`src/rtl/reg_port_arbiter_pkg.sv`:
```
// Shared definitions for the register-port arbiter.
//   - address / data widths of the byte-serial register file
//   - FSM state encoding (3-bit)
//   - helper that picks the state following the address phase
package reg_port_arbiter_pkg;

  localparam int ADDR_W = 8;
  localparam int DATA_W = 8;

  typedef enum logic [2:0] {
    S_IDLE = 3'd0,
    S_ADDR = 3'd1,
    S_DATA = 3'd2,
    S_REL  = 3'd3,
    S_WAIT = 3'd4,
    S_DONE = 3'd5
  } arb_state_e;

  // A write continues with its data phase; a read waits for the register file.
  function automatic arb_state_e after_addr(input logic we);
    return we ? S_DATA : S_WAIT;
  endfunction

endpackage

```
`src/rtl/reg_port_arbiter_rr_pick.sv`:
```
// Combinational round-robin picker.
// Ports:
//   req    in   NREQ    request vector
//   ptr    in   IDX_W   index of the last winner (search starts just after it)
//   onehot out  NREQ    one-hot winner, 0 when nothing is requested
//   idx    out  IDX_W   winner index, 0 when nothing is requested
//   any    out  1       at least one request present
module reg_port_arbiter_rr_pick #(
  parameter int NREQ  = 4,
  parameter int IDX_W = 2
) (
  input  logic [NREQ-1:0]  req,
  input  logic [IDX_W-1:0] ptr,
  output logic [NREQ-1:0]  onehot,
  output logic [IDX_W-1:0] idx,
  output logic             any
);

  logic [IDX_W-1:0] cand;

  // Scan from the farthest candidate back to the nearest one, so the last
  // hit written is the first requester after the pointer.
  always_comb begin
    idx  = {IDX_W{1'b0}};
    any  = 1'b0;
    cand = {IDX_W{1'b0}};
    for (int i = NREQ; i >= 1; i--) begin
      cand = IDX_W'((int'(ptr) + i) % NREQ);
      any  = any | req[cand];
      idx  = req[cand] ? cand : idx;
    end
    onehot = any ? ({{(NREQ-1){1'b0}}, 1'b1} << idx) : {NREQ{1'b0}};
  end

endmodule

```
`src/rtl/reg_port_arbiter.sv`:
```
// Round-robin arbiter sharing one byte-serial register file among NREQ
// requesters. Runs one transaction at a time:
//   write: address phase, data phase, strobe release, completion
//   read : address phase, wait for reg_valid (bounded by TIMEOUT), completion
// Ports:
//   clk, rst               clock, synchronous active-high reset
//   req/req_we             per-requester request level and direction
//   req_addr/req_wdata     packed per-requester address / write data (8 bits each)
//   gnt                    one-hot owner, high for the whole transaction
//   done, err              one-cycle completion pulse (err: read timed out)
//   rdata                  read result, valid in the done cycle, held afterwards
//   reg_data_in/reg_write/reg_read    strobes towards the register file
//   reg_data_out/reg_valid            response from the register file
module reg_port_arbiter
  import reg_port_arbiter_pkg::*;
#(
  parameter int NREQ    = 4,
  parameter int TIMEOUT = 16
) (
  input  logic                     clk,
  input  logic                     rst,
  input  logic [NREQ-1:0]          req,
  input  logic [NREQ-1:0]          req_we,
  input  logic [NREQ*ADDR_W-1:0]   req_addr,
  input  logic [NREQ*DATA_W-1:0]   req_wdata,
  output logic [NREQ-1:0]          gnt,
  output logic [NREQ-1:0]          done,
  output logic [DATA_W-1:0]        rdata,
  output logic                     err,
  output logic [DATA_W-1:0]        reg_data_in,
  output logic                     reg_write,
  output logic                     reg_read,
  input  logic [DATA_W-1:0]        reg_data_out,
  input  logic                     reg_valid
);

  localparam int IDX_W = (NREQ > 1) ? $clog2(NREQ) : 1;
  localparam int CNT_W = $clog2(TIMEOUT + 1);

  arb_state_e        state;
  logic [IDX_W-1:0]  ptr;
  logic              we_lat;
  logic [DATA_W-1:0] wdata_lat;
  logic [CNT_W-1:0]  wait_cnt;

  logic [NREQ-1:0]   pick_onehot;
  logic [IDX_W-1:0]  pick_idx;
  logic              pick_any;
  logic              sel_we;
  logic [ADDR_W-1:0] sel_addr;
  logic [DATA_W-1:0] sel_wdata;

  reg_port_arbiter_rr_pick #(
    .NREQ  (NREQ),
    .IDX_W (IDX_W)
  ) u_pick (
    .req    (req),
    .ptr    (ptr),
    .onehot (pick_onehot),
    .idx    (pick_idx),
    .any    (pick_any)
  );

  // Route the current winner's direction, address and data to the latches.
  always_comb begin
    sel_we    = req_we[pick_idx];
    sel_addr  = {ADDR_W{1'b0}};
    sel_wdata = {DATA_W{1'b0}};
    for (int i = 0; i < NREQ; i++) begin
      sel_addr  = (pick_idx == IDX_W'(i)) ? req_addr[i*ADDR_W +: ADDR_W]   : sel_addr;
      sel_wdata = (pick_idx == IDX_W'(i)) ? req_wdata[i*DATA_W +: DATA_W] : sel_wdata;
    end
  end

  // Transaction FSM. Outputs are registered: each transition loads the values
  // that belong to the state being entered.
  always_ff @(posedge clk) begin
    if (rst) begin
      state       <= S_IDLE;
      ptr         <= IDX_W'(NREQ - 1);
      we_lat      <= 1'b0;
      wdata_lat   <= {DATA_W{1'b0}};
      wait_cnt    <= {CNT_W{1'b0}};
      gnt         <= {NREQ{1'b0}};
      done        <= {NREQ{1'b0}};
      err         <= 1'b0;
      rdata       <= {DATA_W{1'b0}};
      reg_data_in <= {DATA_W{1'b0}};
      reg_write   <= 1'b0;
      reg_read    <= 1'b0;
    end else begin
      done <= {NREQ{1'b0}};
      err  <= 1'b0;
      case (state)
        S_IDLE: begin
          if (pick_any) begin
            ptr         <= pick_idx;
            we_lat      <= sel_we;
            wdata_lat   <= sel_wdata;
            gnt         <= pick_onehot;
            reg_data_in <= sel_addr;
            reg_write   <= sel_we;
            reg_read    <= ~sel_we;
            state       <= S_ADDR;
          end else begin
            state <= S_IDLE;
          end
        end
        S_ADDR: begin
          state <= after_addr(we_lat);
          if (we_lat) begin
            reg_data_in <= wdata_lat;
            reg_write   <= 1'b1;
            reg_read    <= 1'b0;
          end else begin
            // Address stays on reg_data_in while waiting.
            reg_write <= 1'b0;
            reg_read  <= 1'b0;
            wait_cnt  <= CNT_W'(1);
          end
        end
        S_DATA: begin
          reg_write <= 1'b0;
          state     <= S_REL;
        end
        S_REL: begin
          done  <= gnt;
          state <= S_DONE;
        end
        S_WAIT: begin
          // A valid in the last permitted cycle still counts as success.
          if (reg_valid) begin
            rdata <= reg_data_out;
            done  <= gnt;
            state <= S_DONE;
          end else if (wait_cnt == CNT_W'(TIMEOUT)) begin
            rdata <= {DATA_W{1'b0}};
            err   <= 1'b1;
            done  <= gnt;
            state <= S_DONE;
          end else begin
            wait_cnt <= wait_cnt + CNT_W'(1);
          end
        end
        S_DONE: begin
          gnt   <= {NREQ{1'b0}};
          state <= S_IDLE;
        end
        default: begin
          gnt       <= {NREQ{1'b0}};
          reg_write <= 1'b0;
          reg_read  <= 1'b0;
          state     <= S_IDLE;
        end
      endcase
    end
  end

endmodule

```
`config.mk`:
```
export PLATFORM = asap7
export DESIGN_NAME = reg_port_arbiter
export DESIGN_NICKNAME = d
export VERILOG_FILES = /design/src/rtl/reg_port_arbiter_pkg.sv /design/src/rtl/reg_port_arbiter_rr_pick.sv /design/src/rtl/reg_port_arbiter.sv
export SDC_FILE = /design/constraint.sdc
export NUM_CORES = 1
export LEC_CHECK = 0
export BUFFER_PORTS_ARGS = -buffer_cell BUFx2_ASAP7_75t_R
export CORE_MARGIN = 1
export CORE_UTILIZATION = 54
export CORNER = BC
export CTS_BUF_LIST = BUFx16f_ASAP7_75t_R
export CTS_CLUSTER_SIZE = 24
export DETAILED_ROUTE_END_ITERATION = 8
export GPL_TIMING_DRIVEN = 0
export PLACE_DENSITY = 0.82
export SLEW_MARGIN = 15
export SYNTH_ARGS = -nofsm -noshare
export SYNTH_HDL_FRONTEND = slang
export SYNTH_SLANG_ARGS = --single-unit
```
`constraint.sdc`:
```
# times in ps, capacitances in fF
create_clock -name clk -period 260 [get_ports clk]
set_input_delay 52 -clock clk [delete_from_list [all_inputs] [get_ports clk]]
set_output_delay 52 -clock clk [all_outputs]
set_load 3 [all_outputs]
```
==> results.cfg, run 1 <==
[place]
post-dp-hpwl_mm = 1.00
globalplace.congestion = 0.564
portBuffers = 106
place_ws_ps = 15.1

[clock_tree]
cts_resized = 0
numCtsBuffers = 5
cts_root_buf = BUFx16f
path_clk_slew_ps = 10
htree_levels = 2
cts_buffer_depth = 2
clkLatencyLatePin_ps = 33
ctsHoldBuffers = 0
cts_setup_buffers = 0
tritoncts = built
cts_sinks = 46

[critical_path]
critical-path-max-stage-delay_ps = 46
critPathLaunchType = register
cp.arrival_ps = 244
crit_slowest_cell = DFFHQNx1
crit_path_end_kind = register
worstPathRequired_ps = 283
cp_cell_sequence = BUFx3 > NAND2x1 > AO21x1 > AND4x1 > BUFx2 > AND3x1 > OA31x2
cp_num_buf_inv = 2
crit_family = simple AND/OR/NAND/NOR gates
worstSetupPathType = register to register
cp_max_fo = 10

[power]
power_density_nw_per_um2 = 28900
max-vdd-ir-drop_uv = 10800
leakage_nw = 38.7

[synth]
synthArstFlopShare_pct = 0
netlist_area_um2 = 52.3
ys_seq_elements = 46
yosysWarningCount = 1
synth_cell_types = 37
synthCells = 423
syn_area_per_cell_um2 = 0.124
synthFlopType = DFFHQNx1
ys_seq_area_share_pct = 25.6
synth.net_count = 506

[die]
row_count = 36
io-pin-count = 110
coreArea_um2 = 95.0
dieArea_um2 = 140
die_y_um = 11.8
die_x_um = 11.8
start_util_pct = 55.0

[cells_and_area]
layout-drive-gt1-share_pct = 49.3
final_cell_mix = BUFx2, INVx1, DFFHQNx1, AND3x1, AND2x2
final_common_cell = BUFx2
layout.nets = 619
area_growth_syn_to_layout_pct = 22.3
insertedDiodeCount = 0

[drt]
drtIter0Drc = 119
first_pass_iters = 4
detail-route-antenna-nets = 0
vias = 4540
totalWireLength_mm = 1.26
wl_per_cell_um = 2.06
wl_m3_um = 616
vias_per_cell = 7.45
drc = 0
m4_length_um = 140
wl_m2_um = 420

[timing]
setup_violations = 0
setup_ws_ps = 39.3
finalSetupTns_ps = 0
period_needed_ps = 221
worst_pin_slew_ps = 57.7
slew_viol_final = 0
skew_ps = 2.49
fin_crit_sh_pct = 84.9
rsz0062_at_grt = false
slew_headroom_pct = 82.0
hold_violations = 0
fmax_ghz = 4.53

[global_routing]
grt-ovfl-total = 0
grt_pass1_wl_mm = 1.98
busiest_layer = M2
m2_usage_pct = 22.9
grt_pass1_vias = 4372
grtUsageTotal_pct = 10.9
use_m4_pct = 3.75
grt_max_degree = 16
gr-usage-m3_pct = 22.6

[hold_path]
hold_path.class = register to register

[status]
status = completed

[run]
maxCapViolCount = 0
[cell usage after synthesis (13+ instances only)]
cell type	count	area share, %
OA31x2	18	7.5
AO221x1	15	4.2
OA21x2	25	4.9
AND3x1	36	6.0
INVx1	55	4.6
DFFHQNx1	46	26
BUFx2	19	2.6
OR3x1	22	3.7
AO21x1	13	2.2
NOR2x1	20	3.3
NAND2x1	13	2.2
OA211x2	20	4.5
AND2x2	31	5.2
AO32x1	14	3.1
[routing by layer]
| metal | share of wire (%) | vias to the layer above |
|---|---|---|
| M5 | 6.1 | 0 |
| M7 | 0 | - |
| M2 | 33 | 2360 |
| M4 | 11 | 80 |
| M6 | 0 | 0 |
| M3 | 49 | 322 |
| M1 | - | 1778 |
[flip-flops by register name (all words and copies together) (netlist names)]
name and flops:
rdata 8, reg_data_in 8, wdata_lat 8, wait_cnt 5, done 4, gnt 4
state 3, ptr 2, err 1, reg_read 1, reg_write 1, we_lat 1
[worst register-to-register path, stage by stage (launching register included)]
cell and delay, ps:
DFFHQNx1 46, BUFx3 25, NAND2x1 16, AO21x1 16
AND4x1 36, BUFx2 30, AND3x1 22, OA31x2 20
[cells by family (layout without fill, tap and decap cells)]
kind of cell	after synthesis	count (layout)	share of synthesized area (%)
compound gates	147	147	39.8
simple gates	141	141	24.2
buf+inv	89	203	10.3
flops	46	46	25.6
[power breakdown]
| part | internal [mW] | total (mW) | switching [mW] |
|---|---|---|---|
| logic | 0.524 | 1.09 | 0.569 |
| clock network | 0.182 | 0.297 | 0.115 |
| registers | 0.408 | 0.458 | 0.0506 |
| total | 1.11 | 1.85 | 0.734 |
[path summary, 6_finish.rpt]
check / startpoint / endpoint / slack (ps) / depth (start not counted)
max: ptr[0]$_SDFFE_PP1P_ / wdata_lat[1]$_SDFFE_PP0P_ / 39 / 7
min reg2reg: gnt[2]$_SDFFE_PP0P_ / done[2]$_SDFF_PP0_ / 37 / 1
max reg2reg: ptr[0]$_SDFFE_PP1P_ / wdata_lat[1]$_SDFFE_PP0P_ / 39 / 7
min: gnt[2]$_SDFFE_PP0P_ / done[2]$_SDFF_PP0_ / 37 / 1
[through the flow]
stage,instance area (um2),utilization (%),std cells,hold WS (ps),power [mW]
6_report,64.0,67.3,609,36.6,1.85
5_1_grt,64.0,67.3,609,37.9,1.90
4_1_cts,64.0,67.3,609,37.1,1.84
3_5_place_dp,62.1,65.4,601,36.9,1.55
3_3_place_gp,62.1,65.4,601,36.6,1.54
2_1_floorplan,52.3,-,423,35.9,1.38
[area by class of cell]
class	instances	area [um2]
Buffer	33	2.95
Clock buffer	5	1.60
Clock inverter	3	0.248
Fill cell	509	31.0
Inverter	56	2.46
Multi-Input combinational cell	288	33.5
Sequential cell	46	13.4
Tap cell	72	2.10
Timing Repair Buffer	106	7.73
(Power assumes the default switching activity.)
==> inputs of run 2 (changes only) <==
==> constraint.sdc (replaced) <==
# times in ps, capacitances in fF
create_clock -name clk -period 205 [get_ports clk]
set_input_delay 41 -clock clk [delete_from_list [all_inputs] [get_ports clk]]
set_output_delay 41 -clock clk [all_outputs]
set_load 3 [all_outputs]
==> results.cfg, run 2 (synthesis gave the netlist of run 1 again) <==
[clock_tree]
cts_root_buf = BUFx16f
clkLatencyLatePin_ps = 33
ctsHoldBuffers = 0
htree_levels = 2
tritoncts = built
cts_buffer_depth = 2
cts_sinks = 46
path_clk_slew_ps = 11
numCtsBuffers = 5

[cells_and_area]
layout-drive-gt1-share_pct = 50.0
largestRegisters = rdata (8), reg_data_in (8), wdata_lat (8)
final_common_cell = BUFx2
insertedDiodeCount = 0
area_growth_syn_to_layout_pct = 23.6
fillers = 492
utilization_pct = 68.0
layout.nets = 622
final_cell_mix = BUFx2, INVx1, DFFHQNx1, AND3x1, AND2x2

[die]
io-pin-count = 110
dieArea_um2 = 140
coreArea_um2 = 95.0
start_util_pct = 55.0
die_y_um = 11.8
row_count = 36
die_x_um = 11.8

[global_routing]
grt_max_degree = 16
grtUsageTotal_pct = 11.2
grt_pass1_vias = 4437
grt-ovfl-total = 0
grt_pass1_wl_mm = 2.03

[timing]
fmax_ghz = 5.00
skew_ps = 2.52
period_needed_ps = 200
fin_crit_sh_pct = 97.5
slew_headroom_pct = 84.0
rsz0062_at_grt = false
worst_pin_slew_ps = 51.2
hold_violations = 0
slew_viol_final = 0
whs_ps = 33.2
setup_violations = 0

[drt]
wl_m3_um = 647
vias = 4624
first_pass_iters = 4
drc = 0
highest_layer = M5
wl_m2_um = 420
m4_length_um = 146
wl_per_cell_um = 2.12
vias_per_cell = 7.56
totalWireLength_mm = 1.30
detail-route-antenna-nets = 0
drtIter0Drc = 119

[critical_path]
critical-path-max-stage-delay_ps = 38
critPathLaunchType = register
crit_path_end_kind = register
crit_family = compound AO/OA/AOI/OAI gates
rrSetupSlack_ps = 5
worstSetupPathType = register to register
cp_common_cell = BUFx4f
cp_max_fo = 10
crit_slowest_cell = DFFHQNx1
worstPathRequired_ps = 233
cp.arrival_ps = 227
cp_num_buf_inv = 3
cp_cell_sequence = BUFx4f > AND3x1 > BUFx4f > NAND2x1 > BUFx6f > AO21x1 > AO221x1 > OA31x2

[run]
maxCapViolCount = 0

[power]
leakage_nw = 39.4
total_power_mw = 2.43
power_density_nw_per_um2 = 37500
max-vdd-ir-drop_uv = 15400

[status]
status = completed

[hold_path]
hold_path.class = primary input to register

[place]
globalplace.congestion = 0.569
post-dp-hpwl_mm = 1.01
portBuffers = 106
==> run 2: path summary, 6_finish.rpt <==
check                                      startpoint  depth (start not counted)                           to
worst min register to register    gnt[2]$_SDFFE_PP0P_                          1           done[2]$_SDFF_PP0_
worst max register to register  state[1]$_SDFFE_PP0P_                          8  reg_data_in[1]$_SDFFE_PP0P_
worst max-delay path            state[1]$_SDFFE_PP0P_                          8  reg_data_in[1]$_SDFFE_PP0P_
worst min-delay path                     req_wdata[3]                          3    wdata_lat[3]$_SDFFE_PP0P_
==> run 2: power by group <==
group	total (mW)	switching, mW	leakage, nW	internal [mW]
combinational	1.43	0.736	29.9	0.692
clock	0.419	0.148	2.07	0.271
sequential	0.579	0.0624	7.43	0.517
==> run 2: worst reg2reg max path: cells and delay by family, from the launching register on <==
| kind | cells | stage delay [ps] |
|---|---|---|
| AO/OA/AOI/OAI | 3 | 60 |
| buffers and inverters | 3 | 57 |
| flip-flops | 1 | 38 |
| AND/OR/NAND/NOR | 2 | 40 |
==> run 2: layout make-up <==
class	count	area, um2	share of cell area, %
multi-input combinational	288	33.5	51.8
timing repair buffer	109	7.99	12.4
inverter	56	2.46	3.81
clock inverter	2	0.160	0.248
tap	72	2.10	3.25
sequential	46	13.4	20.7
clock buffer	6	1.92	2.98
buffer	33	3.09	4.78
==> run 2: metal layers <==
metal / vias up / track usage [%]
M6: 0 / 0
M2: 2397 / 23.6
M5: 0 / 4.16
M7: - / 0
M3: 362 / 23.8
M4: 81 / 3.08
M1: 1784 / -
==> run 2: through the flow <==
step / worst slack, ps / setup TNS (ps) / std cells / instance area (um2)
after floorplan: 1.65 / 0 / 423 / 52.3
after global placement: -30.3 / -450 / 601 / 62.1
after detailed placement: -31.5 / -475 / 601 / 62.1
after CTS: 1.58 / 0 / 611 / 64.4
after global routing: 0.581 / 0 / 612 / 64.6
final: 5.15 / 0 / 612 / 64.6
==> run 2: repair_timing <==
action	CTS	global route
endpoints found under the setup margin	12	16
resized for setup	1	6
pin swaps	0	2
setup buffers	2	1
